## src/rtl/fifo_rx_skid_pkg.sv

```systemverilog
// -----------------------------------------------------------------------------
// fifo_rx_skid_pkg
// Shared types for the receive-side FIFO drain stage.
//   skid_state_e : occupancy of the 2-entry skid buffer (0, 1 or 2 words)
// -----------------------------------------------------------------------------
package fifo_rx_skid_pkg;

  typedef enum logic [1:0] {
    SKID_EMPTY = 2'd0,
    SKID_ONE   = 2'd1,
    SKID_TWO   = 2'd2
  } skid_state_e;

endpackage

```

## src/rtl/fifo_rx_skid_beat_counter.sv

```systemverilog
// -----------------------------------------------------------------------------
// beat_counter
// Free-running wrap-around counter of accepted output beats.
// Ports:
//   clk   : clock, all logic on posedge
//   rst   : synchronous active-high reset, clears the count
//   inc   : add one to the count this cycle
//   count : current count, wraps modulo 2^CNT_WIDTH
// -----------------------------------------------------------------------------
module beat_counter #(
  parameter int CNT_WIDTH = 16
) (
  input  logic                 clk,
  input  logic                 rst,
  input  logic                 inc,
  output logic [CNT_WIDTH-1:0] count
);

  logic [CNT_WIDTH-1:0] count_reg;

  always_ff @(posedge clk) begin
    if (rst) begin
      count_reg <= '0;
    end else if (inc) begin
      count_reg <= count_reg + CNT_WIDTH'(1);
    end
  end

  assign count = count_reg;

endmodule

```

## src/rtl/fifo_rx_skid.sv

```systemverilog
// -----------------------------------------------------------------------------
// fifo_rx_skid
// Drain stage directly behind the async FIFO read port, receive clock domain.
// Pops words from the FIFO's combinational read port and presents them on a
// registered valid/ready interface through a 2-entry skid buffer (head, tail).
// The pop strobe depends only on registered occupancy, flush and fifo_empty,
// so the consumer's m_ready never reaches the FIFO combinationally.
//
// Ports:
//   clk        : receive-domain clock
//   rst        : synchronous active-high reset, drops buffered words
//   fifo_empty : FIFO empty flag
//   fifo_data  : FIFO read data, valid while fifo_empty=0
//   fifo_pop   : pop strobe to the FIFO (combinational)
//   flush      : discard all buffered words at the next edge
//   m_valid    : output word valid (registered)
//   m_ready    : consumer ready
//   m_data     : output word (registered head entry)
//   xfer_cnt   : accepted-beat count, only when FIFO_RX_SKID_CNT_EN is defined
//
// Build option: define FIFO_RX_SKID_CNT_EN to compile in xfer_cnt and its
// CNT_WIDTH-bit counter; without it the port and counter are absent.
// -----------------------------------------------------------------------------
module fifo_rx_skid
  import fifo_rx_skid_pkg::*;
#(
  parameter int DATA_WIDTH = 32,
  parameter int CNT_WIDTH  = 16
) (
  input  logic                  clk,
  input  logic                  rst,
  input  logic                  fifo_empty,
  input  logic [DATA_WIDTH-1:0] fifo_data,
  output logic                  fifo_pop,
  input  logic                  flush,
  output logic                  m_valid,
  input  logic                  m_ready,
  output logic [DATA_WIDTH-1:0] m_data
`ifdef FIFO_RX_SKID_CNT_EN
  ,
  output logic [CNT_WIDTH-1:0]  xfer_cnt
`endif
);

  // Reject meaningless widths at elaboration in every build flavour.
  if (DATA_WIDTH < 1 || CNT_WIDTH < 1) begin : g_bad_width
    $error("fifo_rx_skid: DATA_WIDTH and CNT_WIDTH must be at least 1");
  end

  skid_state_e           state_reg, state_next;
  logic [DATA_WIDTH-1:0] head_reg, head_next;
  logic [DATA_WIDTH-1:0] tail_reg, tail_next;
  logic                  push;
  logic                  out;

  // Pop only when a slot is guaranteed free regardless of what the consumer
  // does this cycle; SKID_TWO is the only full state.
  assign fifo_pop = ~rst & ~flush & ~fifo_empty & (state_reg != SKID_TWO);
  assign push     = fifo_pop;
  assign m_valid  = (state_reg != SKID_EMPTY);
  assign m_data   = head_reg;
  assign out      = m_valid & m_ready;

  always_comb begin
    state_next = state_reg;
    head_next  = head_reg;
    tail_next  = tail_reg;
    if (flush) begin
      // Buffered words are discarded; push is already forced low here.
      state_next = SKID_EMPTY;
    end else begin
      case (state_reg)
        SKID_EMPTY: begin
          if (push) begin
            head_next  = fifo_data;
            state_next = SKID_ONE;
          end
        end
        SKID_ONE: begin
          if (push && out) begin
            head_next = fifo_data;
          end else if (push) begin
            tail_next  = fifo_data;
            state_next = SKID_TWO;
          end else if (out) begin
            state_next = SKID_EMPTY;
          end
        end
        SKID_TWO: begin
          if (out) begin
            head_next  = tail_reg;
            state_next = SKID_ONE;
          end
        end
        default: state_next = SKID_EMPTY;
      endcase
    end
  end

  always_ff @(posedge clk) begin
    if (rst) begin
      state_reg <= SKID_EMPTY;
      head_reg  <= '0;
      tail_reg  <= '0;
    end else begin
      state_reg <= state_next;
      head_reg  <= head_next;
      tail_reg  <= tail_next;
    end
  end

`ifdef FIFO_RX_SKID_CNT_EN
  // A beat accepted in a flush cycle still counts; flush does not clear it.
  beat_counter #(
    .CNT_WIDTH(CNT_WIDTH)
  ) u_beat_counter (
    .clk  (clk),
    .rst  (rst),
    .inc  (out),
    .count(xfer_cnt)
  );
`endif

endmodule
```

## config.mk

```make
export PLATFORM = asap7
export DESIGN_NAME = fifo_rx_skid
export DESIGN_NICKNAME = d
export VERILOG_FILES = /design/src/rtl/fifo_rx_skid_pkg.sv /design/src/rtl/fifo_rx_skid_beat_counter.sv /design/src/rtl/fifo_rx_skid.sv
export SDC_FILE = /design/constraint.sdc
export NUM_CORES = 1
export LEC_CHECK = 0
export ABC_AREA = 1
export BUFFER_PORTS_ARGS = -buffer_cell BUFx2_ASAP7_75t_R
export CAP_MARGIN = 5
export CORE_MARGIN = 1
export CORE_UTILIZATION = 58
export CORNER = TC
export CTS_BUF_LIST = BUFx4_ASAP7_75t_R BUFx8_ASAP7_75t_R
export DETAILED_ROUTE_END_ITERATION = 16
export HOLD_SLACK_MARGIN = 3.0
export PLACE_DENSITY = 0.83
export SYNTH_ARGS = -nofsm -noshare
export SYNTH_HDL_FRONTEND = slang
export SYNTH_SLANG_ARGS = --single-unit
export TNS_END_PERCENT = 100
```

## constraint.sdc

```tcl
# times in ps, capacitances in fF
create_clock -name clk -period 370 [get_ports clk]
set_clock_uncertainty 20 [all_clocks]
set_input_delay 18.5 -clock clk [delete_from_list [all_inputs] [get_ports clk]]
set_output_delay 18.5 -clock clk [all_outputs]
set_load 3 [all_outputs]
```

## asap7_excerpts/config.mk

```make
# Some lines of asap7/config.mk
# A value set with ?= is a default, which the design's own settings replace.
export DONT_USE_CELLS          = *x1p*_ASAP7* *xp*_ASAP7*
export DONT_USE_CELLS          += SDF* ICG*
export MIN_ROUTING_LAYER       ?= M2
export MIN_CLK_ROUTING_LAYER   ?= M4
export MAX_ROUTING_LAYER       ?= M7
```

## asap7_excerpts/tech.lef

```lef
# Some lines of asap7/lef/asap7_tech_1x_201209.lef
LAYER M2
  TYPE ROUTING ;
  DIRECTION HORIZONTAL ;
  WIDTH 0.018 ;
  PITCH 0.045 0.036 ;
END M2
LAYER M3
  TYPE ROUTING ;
  DIRECTION VERTICAL ;
  PITCH 0.036 ;
  WIDTH 0.018 ;
END M3
LAYER M4
  TYPE ROUTING ;
  DIRECTION HORIZONTAL ;
  PITCH 0.048 ;
  WIDTH 0.024 ;
END M4
LAYER M5
  TYPE ROUTING ;
  DIRECTION VERTICAL ;
  PITCH 0.048 ;
  WIDTH 0.024 ;
END M5
LAYER M6
  TYPE ROUTING ;
  DIRECTION HORIZONTAL ;
  PITCH 0.064 ;
  WIDTH 0.032 ;
END M6
LAYER M7
  TYPE ROUTING ;
  DIRECTION VERTICAL ;
  PITCH 0.064 ;
  WIDTH 0.032 ;
  TYPE ROUTING ;
  DIRECTION VERTICAL ;
END M7
# Some lines of asap7/lef/asap7sc7p5t_28_R_1x_220121a.lef
SITE asap7sc7p5t
  CLASS CORE ;
  SIZE 0.054 BY 0.270 ;
END asap7sc7p5t
```

## asap7_excerpts/setRC.tcl

```tcl
# Some lines of asap7/setRC.tcl
# kohm/um and fF/um, for estimates until the routed wires are extracted.
set_layer_rc -layer M2 -resistance 4.62311E-02 -capacitance 1.84542E-01
set_layer_rc -layer M3 -resistance 3.63251E-02 -capacitance 1.53955E-01
set_layer_rc -layer M4 -resistance 2.03083E-02 -capacitance 1.89434E-01
set_layer_rc -layer M5 -resistance 1.93005E-02 -capacitance 1.71593E-01
set_layer_rc -layer M6 -resistance 1.18619E-02 -capacitance 1.76146E-01
set_layer_rc -layer M7 -resistance 1.25311E-02 -capacitance 1.47030E-01
set_wire_rc -signal -resistance 3.23151E-02 -capacitance 1.73323E-01
set_wire_rc -clock -resistance 5.13971E-02 -capacitance 1.44549E-01
```

## asap7_excerpts/cells.lib

```liberty
/* An excerpt, not the whole library; the values are those that the flow read. Cells: for some kinds
   of gate, the type with the most instances after synthesis (run 1). It also covers part of the
   worst setup path after synthesis (run 1). Delay tables are given for some arcs of that path, cut
   to the rows and columns near its slews and loads. Units and nominal conditions, the same in each
   file, are given once. Other cells, attributes and tables are omitted. */
/* asap7/lib/NLDM/asap7sc7p5t_AO_RVT_TT_nldm_211120.lib.gz */
library (asap7sc7p5t_AO_RVT_TT_nldm_211120) {
  delay_model : table_lookup;
  capacitive_load_unit (1,ff);
  leakage_power_unit : "1pW";
  time_unit : "1ps";
  voltage_unit : "1V";
  nom_temperature : 25;
  nom_voltage : 0.7;
  operating_conditions (PVT_0P7V_25C) {
    process : 1;
    temperature : 25;
    voltage : 0.7;
  }
  lu_table_template (delay_template_7x7_x1) {
    variable_1 : input_net_transition;
    variable_2 : total_output_net_capacitance;
  }
  cell (AOI21x1_ASAP7_75t_R) {
    area : 0.11664;
    leakage_power () {
      value : 126.959;
    }
    pin (Y) {
      direction : output;
      function : "(!A1 * !B) + (!A2 * !B)";
      timing () {
        related_pin : "A2";
        timing_sense : negative_unate;
        timing_type : combinational;
        cell_rise (delay_template_7x7_x1) {
          index_1 ("20, 40");
          index_2 ("1.44, 2.88");
          values ( \
            "17.1697, 22.8172", \
            "21.3561, 27.8388" \
          );
        }
      }
    }
    pin (A1) {
      direction : input;
      capacitance : 1.11252;
    }
    pin (A2) {
      direction : input;
      capacitance : 0.963289;
    }
    pin (B) {
      direction : input;
      capacitance : 1.13437;
    }
  }
}
/* asap7/lib/NLDM/asap7sc7p5t_INVBUF_RVT_TT_nldm_220122.lib.gz */
library (asap7sc7p5t_INVBUF_RVT_TT_nldm_211120) {
  lu_table_template (delay_template_7x7_x1) {
    variable_1 : input_net_transition;
    variable_2 : total_output_net_capacitance;
  }
  cell (BUFx3_ASAP7_75t_R) {
    area : 0.08748;
    pin (Y) {
      direction : output;
      function : "A";
      timing () {
        related_pin : "A";
        timing_sense : positive_unate;
        timing_type : combinational;
        cell_rise (delay_template_7x7_x1) {
          index_1 ("10, 20");
          index_2 ("5.76, 11.52");
          values ( \
            "23.7218, 31.6066", \
            "26.961, 34.7612" \
          );
        }
      }
    }
    pin (A) {
      direction : input;
      capacitance : 0.62959;
    }
  }
  cell (INVx1_ASAP7_75t_R) {
    area : 0.04374;
    leakage_power () {
      value : 51.1588;
    }
    pin (Y) {
      direction : output;
      function : "!A";
    }
    pin (A) {
      direction : input;
      capacitance : 0.619928;
    }
  }
}
/* asap7/lib/NLDM/asap7sc7p5t_OA_RVT_TT_nldm_211120.lib.gz */
library (asap7sc7p5t_OA_RVT_TT_nldm_211120) {
  lu_table_template (delay_template_7x7_x1) {
    variable_1 : input_net_transition;
    variable_2 : total_output_net_capacitance;
  }
  cell (OAI21x1_ASAP7_75t_R) {
    area : 0.11664;
    pin (Y) {
      direction : output;
      function : "(!A1 * !A2) + (!B)";
      timing () {
        related_pin : "A1";
        timing_sense : negative_unate;
        timing_type : combinational;
        cell_fall (delay_template_7x7_x1) {
          index_1 ("10, 20, 40");
          index_2 ("0.72, 1.44, 2.88");
          values ( \
            "8.78214, 10.9496, 15.1471", \
            "10.4612, 12.9974, 17.48", \
            "12.9795, 16.0822, 21.3603" \
          );
        }
      }
    }
    pin (A1) {
      direction : input;
      capacitance : 1.1124;
    }
    pin (A2) {
      direction : input;
      capacitance : 0.952497;
    }
    pin (B) {
      direction : input;
      capacitance : 1.25069;
    }
  }
}
/* asap7/lib/NLDM/asap7sc7p5t_SEQ_RVT_TT_nldm_220123.lib */
library (asap7sc7p5t_SEQ_RVT_TT_nldm_220123) {
  lu_table_template (delay_template_7x7) {
    variable_1 : input_net_transition;
    variable_2 : total_output_net_capacitance;
  }
  cell (DFFHQNx1_ASAP7_75t_R) {
    area : 0.2916;
    leakage_power () {
      value : 229.737;
    }
    pin (QN) {
      direction : output;
      function : "IQN";
      timing () {
        related_pin : "CLK";
        timing_sense : non_unate;
        timing_type : rising_edge;
        cell_fall (delay_template_7x7) {
          index_1 ("5, 10");
          index_2 ("2.88, 5.76");
          values ( \
            "58.9449, 71.3712", \
            "60.6831, 73.1098" \
          );
        }
      }
    }
    pin (CLK) {
      direction : input;
      capacitance : 0.474736;
    }
    pin (D) {
      direction : input;
      capacitance : 0.558822;
    }
    ff (IQN,IQNN) {
      clocked_on : "CLK";
      next_state : "!D";
    }
  }
}
/* asap7/lib/NLDM/asap7sc7p5t_SIMPLE_RVT_TT_nldm_211120.lib.gz */
library (asap7sc7p5t_SIMPLE_RVT_TT_nldm_211120) {
  lu_table_template (delay_template_7x7_x1) {
    variable_1 : input_net_transition;
    variable_2 : total_output_net_capacitance;
  }
  cell (NOR2x2_ASAP7_75t_R) {
    area : 0.1458;
    pin (Y) {
      direction : output;
      function : "(!A * !B)";
      timing () {
        related_pin : "B";
        timing_sense : negative_unate;
        timing_type : combinational;
        cell_fall (delay_template_7x7_x1) {
          index_1 ("10, 20, 40, 80");
          index_2 ("2.88, 5.76, 11.52");
          values ( \
            "11.6296, 16.5004, 25.9813", \
            "14.945, 20.0166, 29.4381", \
            "19.7415, 26.3428, 36.6075", \
            "26.1443, 35.2838, 48.8873" \
          );
        }
      }
    }
    pin (A) {
      direction : input;
      capacitance : 1.93079;
    }
    pin (B) {
      direction : input;
      capacitance : 2.05083;
    }
  }
}
```

# == Word-level counts from Yosys, hierarchy flattened ==
# Index checks and enable logic that the tools add are counted.
# classes
eq_ne,8
muxes,10
reduce_logical,8
bitwise_logic,8
# op_table
cell,count
32-bit two-way mux,3
32-bit case mux with 3 select lines,1
2-bit two-way mux,5
"2-bit inequality test, second input constant",5
4-bit AND reduction,2
2-bit case mux with 3 select lines,1
5-bit AND reduction,1
1-bit bitwise AND,4
1-bit NOT,4
"3-bit inequality test, second input constant",1
3-bit nonzero test,1
"2-bit by 1-bit equality test with 1-bit output, second input constant",1
"2-bit equality test, second input constant",1
2-bit logical NOT,1
2-bit nonzero test,1
2-bit OR reduction,1
1-bit logical AND,1
# totals
out_inout_bits,34
ff_bits,66
input_bits,37

# == Longest topological paths before layout ==
# Gate-level depths: netlist (run 1).
# logic_depth
depth_word,7
depth_mapped,8
depth_no_buf,7

# == Worst setup path before layout (run 1) ==
# No wires, ideal clock.
# synth_path
path_kind,register to register
from,register state_reg[1]
to,"register head_reg[10], in the netlist m_data[10]"
n_path_buf,1
arrival_ps,237.8
synth_period_minus_slack_ps,279.3
slack_ps,90.7
path_stages_with_launch,9
required_ps,328.5
path_cell_list,DFFHQNx1 -> INVx2 -> AOI21x1 -> AOI21x1 -> NOR2x2 -> INVx4 -> BUFx3 -> OAI21x1 -> AOI21x1
# synth_between
elab_chain_len,5
elab_cells_between_ends,14
# synth_rtl
item,line,text
start: declaration,fifo_rx_skid.sv:50,"skid_state_e state_reg, state_next;"
start signal: assignment,fifo_rx_skid.sv:106,state_reg <= state_next;
2-bit inequality test or 2-bit nonzero test (tied branches),"fifo_rx_skid.sv:58, fifo_rx_skid.sv:60",
1-bit bitwise AND (on tied branches),"fifo_rx_skid.sv:58, fifo_rx_skid.sv:62",
1-bit logical AND,fifo_rx_skid.sv:80,if (push && out) begin
2-bit inequality test (no line),n/a,
5-bit AND reduction (no line),n/a,
end signal: assignment,fifo_rx_skid.sv:107,head_reg <= head_next;
end: declaration,fifo_rx_skid.sv:51,"logic [DATA_WIDTH-1:0] head_reg, head_next;"
# Parallel ways exist; a longest one is shown, timed or not.
# A chain may end at the register's enable or synchronous reset.

# == Final worst setup path (run 1) ==
# layout_path
from,register state_reg[0]
to,register tail_reg[11]
# layout_between
elab_chain_len,5
elab_cells_between_ends,8
# layout_rtl
item,line,text
2-bit inequality test or 2-bit nonzero test (tied branches),"fifo_rx_skid.sv:58, fifo_rx_skid.sv:60",
1-bit bitwise AND (on tied branches),"fifo_rx_skid.sv:58, fifo_rx_skid.sv:62",
1-bit logical AND,fifo_rx_skid.sv:80,
1-bit NOT (no line),n/a,
4-bit AND reduction (no line) (*),n/a,
end signal: assignment,fifo_rx_skid.sv:108,tail_reg <= tail_next;
end: declaration,fifo_rx_skid.sv:52,"logic [DATA_WIDTH-1:0] tail_reg, tail_next;"
# Every way passes the cells marked *; elsewhere a longest branch is shown, timed or not.

# == Use of the excerpt's cells after synthesis (run 1) ==
# synth_cells_by_type
cell,count,area_um2
AOI21x1,68,7.932
DFFHQNx1,66,19.246
INVx1,37,1.618
OAI21x1,35,4.082
BUFx3,11,0.962
NOR2x2,1,0.146
types not in the excerpt (16),167,18.400
total,385,52.386

# == Worst setup path after synthesis (run 1), arc by arc ==
# No wires, ideal clock.
# synth_path_start
path_kind,register to register
launch_clock_arrival_ps,0.0
# synth_arcs
cell,pins,edge_in_out,input_transition_ps,output_load_fF,arc_delay_ps
DFFHQNx1,CLK->QN,rise->fall,0.0,5.75,69.6
INVx2,A->Y,fall->rise,53.1,4.98,28.8
AOI21x1,A2->Y,rise->fall,33.9,2.26,18.5
AOI21x1,A2->Y,fall->rise,22.9,2.05,20.2
NOR2x2,B->Y,rise->fall,28.7,6.64,24.3
INVx4,A->Y,fall->rise,30.1,4.86,16.2
BUFx3,A->Y,rise->rise,18.5,11.12,33.7
OAI21x1,A1->Y,rise->fall,36.5,1.11,14.2
AOI21x1,A1->Y,fall->rise,19.7,0.56,12.3
# synth_capture
arrival_ps,237.8
required_ps,328.5
slack_ps,90.7

==> impl_results.md, run 1 <==
* # placed instances at around 500
* Maximum number of buffers from clock root to sink at 2
* Power consumption at 435 uW
* Leakage power figure at 0.0608 uW
* Peak fanout along the critical path at 24
* Start of the worst register-to-register path: state_reg[0]
* Vias in the first global route at 3860
* Max_cap viols at 0
* Antenna diode instance count at 0
* Sum of negative setup slack at 0 ps
* Final setup slack of the worst path at 39.9 ps
* Post-Syn Area per Cell at 0.136 sq um
* Start point of the worst hold path: m_ready
* Worst-case register-to-register setup slack at about 40 ps
* Highest achievable clock rate at around 3.0 GHz
* Cell depth of the worst min-delay path at 5
* Required time at the worst-slack endpoint at 411 ps
* Cell area after synthesis at 52.4 sq um
* TritonRoute pass-1 iters at 2
* Transition at the pin with the smallest max-transition slack at between 200 and 250 ps
* Placeable core region at 86.8 sq um
* WL/cell at approximately 1.6 um
* Pwr dens at 6540 nW/um^2
* Classification of the worst setup path: reg -> reg
* Clock transition at the registers of the reported paths at 22 ps
* Worst path slowest cell: DFFHQNx1_ASAP7_75t_R
* PortBufs at 70
* Post-layout min period at roughly 330 ps
* Post-cts resize count at 0
* Final hold violations at 0
* Number of buffers added by the clock tree synthesis step at 9
* H-tree depth reported by CTS at 3
* Kind of launch point of the worst setup path: register
* Unrepaired setup endpoints after global routing: no
* Post-DR vias/cell at 6.42
* Initial core utilization at between 60 and 70%
* Dominant cells by area after synthesis: DFFHQNx1_ASAP7_75t_R (37%), AOI21x1_ASAP7_75t_R (15%), NAND3x1_ASAP7_75t_R (10%)
* Final number of max-transition violations at 0
* Post-route non-filler standard cell count at 623
* Count of unresolved DRC violations after routing at 0
* Area of the die at 132 sq um
* 1st-iter DRT viols at 80
* Most repeated cell in the gate-level netlist after synthesis: AOI21x1_ASAP7_75t_R
* Worst min-delay path class: in -> reg
* CP arrival at 371 ps
* Number of placement rows at 34
* Wire length of the first global-routing pass at 1.69 mm
* Area share of the largest cell type after synthesis at 36.7%
* Worst flop-to-flop path endpoint: tail_reg[11]
* Post-synth net total at about 420
* Total number of yosys warnings at 1
* Die W at 11.5 um
* Number of distinct library cells after synthesis at 22
* Count of nets after finishing at 587
* Master cell of the clock root buffer: BUFx4_ASAP7_75t_R
* Die Height at about 12 um
* Async set-or-reset flop fraction in the synthesized netlist at 0%
* Yosys reg bits at 66
* Synthesized instance count at 385
* DP HPWL at around 610 um
* Worst-case hold path end point: state_reg[1]
* Detail Route Antenna Nets at 0
* Routed wire length at between 1 and 1.5 mm
* Setup slack at placement at just over 60 ps
* Relative slew slack at 29.9%
* Final core area utilization at 76.6%
* Share of the yosys chip area belonging to registers at 36.7%
* Area added between synthesis and finish at 26.9%
* Largest area contributor in the synthesized netlist: DFFHQNx1_ASAP7_75t_R
* Top flip-flop cell by instance count after synthesis: DFFHQNx1_ASAP7_75t_R
* Top cells by instance count after synthesis: AOI21x1_ASAP7_75t_R (68), DFFHQNx1_ASAP7_75t_R (66), INVx1_ASAP7_75t_R (37)
* Number of placed I/O pins at 71
* Clock network latency to the later pin of the worst-skew pair at 63 ps
* Status: complete, no violations
* Final worst-path cycle share at 89.2%
* Overall via count from detail_route at 4000
* Remaining global-route overflow at 0
* Number of endpoints failing setup at the final stage at 0
* Cells along the critical path: INVx4 > OAI21x1 > NOR3x1 > NAND2x2 > BUFx3 > AOI21x1 > OA21x2 > BUFx2
* Maximum number of pins on one net before global-route repair at 65
* Share of layout cells above drive strength 1 at between 40 and 50%
* Worst IR drop on VDD at 0.00252 V
* Last weighted congestion value of the routability-driven placer at 0.516
* Cell depth of the worst flop-to-flop path at 8
* CTS tree: done
* Number of clock sinks at 66
* Worst path max stage delay at 95 ps
* Overall routing resource usage at 9.53%
* Nature of the critical path endpoint: register
worst max path at each step:
stage	startpoint	end	depth (start not counted)
floorplan	state_reg[1]	m_data[10]	8
global placement	state_reg[0]	tail_reg[6]	6
detailed placement	state_reg[1]	m_data[27]	7
CTS	state_reg[0]	tail_reg[16]	8
global route	state_reg[0]	tail_reg[11]	8
finish	state_reg[0]	tail_reg[11]	8
layer usage:
metal | vias up | GRT usage, % | part of all wire, % | wire, um
M5 | 0 | 3.96 | 4.9 | 50
M6 | 0 | 0 | 0 | 0
M7 | - | 0 | 0 | 0
M4 | 46 | 2.75 | 9.2 | 93
M3 | 207 | 19.9 | 51 | 518
M2 | 2127 | 19.8 | 35 | 351
M1 | 1620 | - | - | -
cells by family (layout without fill, tap and decap cells):
logic type | Yosys count | in the layout | share of synthesized area [%]
flops | 66 | 66 | 36.7
buf+inv | 73 | 243 | 10.2
simple gates | 76 | 76 | 17.9
compound gates | 170 | 170 | 35.2
power by group:
group          leakage, uW  switching (uW)  internal, uW
Clock              0.00179            78.4          62.1
Combinational       0.0445            42.6          32.1
Sequential          0.0145            2.30           217
Total               0.0608             123           311
timing repair:
action                    4_1_cts  5_1_grt
hold buffers                  104        4
hold endpoints to repair       66        4
setup buffers                   0        0
area by class of cell:
type                            count  area, sq um
Tap cell                           68         1.98
Multi-Input combinational cell    246         27.8
Fill cell                         395         20.3
Timing Repair Buffer              187         14.0
Clock buffer                       11         1.20
Sequential cell                    66         19.2
Clock inverter                      5        0.350
Inverter                           40         1.85
critical path: cells and delay by family (launching register included):
kind / cells / cell delay, ps
DFF: 1 / 95
buffers and inverters: 3 / 85
AOI/OAI and AO/OA: 3 / 70
and+or+nand+nor: 2 / 47
stage by stage:
step	hold slack (ps)	instance area, sq um
6_report	3.11	66.5
5_1_grt	3.40	66.5
4_1_cts	1.89	66.2
3_5_place_dp	22.9	57.0
3_3_place_gp	22.7	57.0
2_1_floorplan	-5.03	52.4
cells in the final DEF (no fill, tap or decap), drive strengths merged:
| cell type | netlist | routed |
|---|---|---|
| AOI211 | 1 | 1 |
| AO21 | 32 | 32 |
| AND2 | 2 | 2 |
| DFFHQN | 66 | 66 |
| OA21 | 34 | 34 |
| BUF | 33 | 198 |
| NOR3 | 1 | 1 |
| OAI21 | 35 | 35 |
| NAND3 | 33 | 33 |
| NAND2 | 4 | 4 |
| NOR2 | 36 | 36 |
| INV | 40 | 45 |
| AOI21 | 68 | 68 |
Power figures use the tool's default switching activity.
==> run 2, diff against run 1 <==
- CELL_PAD_IN_SITES_DETAIL_PLACEMENT: not set -> 1
- CELL_PAD_IN_SITES_GLOBAL_PLACEMENT: not set -> 1
- CORE_MARGIN: 1 -> 2.5
- CORE_UTILIZATION: 58 -> 46
==> impl_results.md, run 2 (synthesis results as in run 1) <==
* Last weighted congestion value of the routability-driven placer at 0.502
* 1st-iter DRT viols at 90
* Peak fanout along the critical path at between 40 and 50
* Maximum number of pins on one net before global-route repair at 65
* Final worst-path cycle share at 90.9%
* Die Height at 15.7 um
* Routed wire length at 1.25 mm
* Leakage power figure at 0.0610 uW
* Number of clock sinks at 66
* Clock transition at the registers of the reported paths at 23 ps
* Overall via count from detail_route at 3911
* CP arrival at approximately 370 ps
* Vias in the first global route at 4055
* Hold Buf Count CTS at between 100 and 150
* WL/cell at 1.98 um
* Die W at 15.7 um
* Worst IR drop on VDD at 0.00263 V
* Initial core utilization at around half
* Number of placement rows at 38
* Detail Route Antenna Nets at 0
* Relative slew slack at a little over a tenth
* Area added between synthesis and finish at 27.2%
* Kind of launch point of the worst setup path: register
* Antenna diode instance count at 0
* M3 layer wire length in the routed design at 642 um
* Wire length of the first global-routing pass at 2.02 mm
* Classification of the worst setup path: reg -> reg
* Area of the die at 246 sq um
* Required time at the worst-slack endpoint at 408 ps
* Maximum number of buffers from clock root to sink at 2
* Overall routing resource usage at under 10%
* Wl on M2 at 430 um
* Unrepaired setup endpoints after global routing: no
* Worst min-delay path class: in -> reg
* Post-cts resize count at 0
* M4 wire len at 113 um
* Count of nets after finishing at 584
* Highest routed metal layer: M5
* Sum of negative setup slack at 0 ps
* H-tree depth reported by CTS at 3
* Most common cell after layout, fill and taps aside: BUFx2_ASAP7_75t_R
* Final number of max-transition violations at 0
* Highest achievable clock rate at between 2 and 3 GHz
* Clock network latency to the later pin of the worst-skew pair at 62 ps
* Power consumption at approximately 440 uW
* Transition at the pin with the smallest max-transition slack at approximately 290 ps
* TritonRoute pass-1 iters at 3
* Max_cap viols at 0
* Share of layout cells above drive strength 1 at 44.0%
* Number of placed I/O pins at slightly above 70
* Post-layout min period at 336 ps
* Master cell of the clock root buffer: BUFx4_ASAP7_75t_R
* Highest-count cells in the layout ignoring fill and taps: BUFx2_ASAP7_75t_R (175), AOI21x1_ASAP7_75t_R (68), DFFHQNx1_ASAP7_75t_R (66)
* Number of endpoints failing setup at the final stage at 0
* Post-DR vias/cell at 6.23
* Count of unresolved DRC violations after routing at 0
* Postcts setup bufs at 0
* Pwr dens at 6590 nW/um^2
* Nature of the critical path endpoint: register
* CTS tree: done
* Remaining global-route overflow at 0
* Number of buffers added by the clock tree synthesis step at 9
* Placeable core region at 109 sq um
* Status: complete, no violations
* DP HPWL at 769 um
* PortBufs at 70
* Final hold violations at 0
## run 2: worst paths after layout
kind	start	to	slack [ps]	cells past startpoint
worst max-delay path	state_reg[0]	tail_reg[11]	34	8
worst min-delay path	fifo_data[0]	m_data[0]	4	5
worst max register to register	state_reg[0]	tail_reg[11]	34	8
worst min register to register	m_data[0]	m_data[0]	43	3
## run 2: area by class of cell
class / count / area, sq um
timing repair buffer: 184 / 13.9
clock inverter: 5 / 0.335
fill: 844 / 42.0
sequential: 66 / 19.2
tap: 76 / 2.22
multi-input combinational: 246 / 27.8
inverter: 40 / 1.85
clock buffer: 11 / 1.27
## run 2: through the flow
| step | utilization, % | area (sq um) | instances | worst slack [ps] | hold WS (ps) |
|---|---|---|---|---|---|
| after floorplan | - | 52.4 | 385 | 90.7 | -5.03 |
| after global placement | 52.8 | 57.3 | 506 | 68.7 | 22.8 |
| after detailed placement | 52.8 | 57.3 | 506 | 60.4 | 22.8 |
| after CTS | 61.2 | 66.5 | 626 | 45.7 | 3.08 |
| after global routing | 61.4 | 66.6 | 628 | 28.4 | 3.04 |
| final | 61.4 | 66.6 | 628 | 33.5 | 4.46 |
## run 2: critical path, stage by stage, from the launching register on
cell,delay (ps)
DFFHQNx1_ASAP7_75t_R,95
INVx4_ASAP7_75t_R,22
OAI21x1_ASAP7_75t_R,24
NOR3x1_ASAP7_75t_R,28
NAND2x2_ASAP7_75t_R,18
BUFx6f_ASAP7_75t_R,40
AOI21x1_ASAP7_75t_R,18
OA21x2_ASAP7_75t_R,28
BUFx2_ASAP7_75t_R,20
## run 2: metal layers
| metal | GRT usage [%] | up-vias |
|---|---|---|
| M2 | 11.8 | 2100 |
| M5 | 2.52 | 0 |
| M3 | 13.6 | 144 |
| M4 | 2.81 | 53 |
| M1 | - | 1614 |
| M7 | 0 | - |
| M6 | 0 | 0 |
## run 2: power by group
| part | leakage (uW) | total (uW) | internal [uW] | switching, uW |
|---|---|---|---|---|
| clock | 0.00188 | 145 | 66.0 | 78.8 |
| sequential | 0.0145 | 219 | 217 | 2.35 |
| combinational | 0.0446 | 74.9 | 31.9 | 42.9 |
| total | 0.0610 | 439 | 315 | 124 |
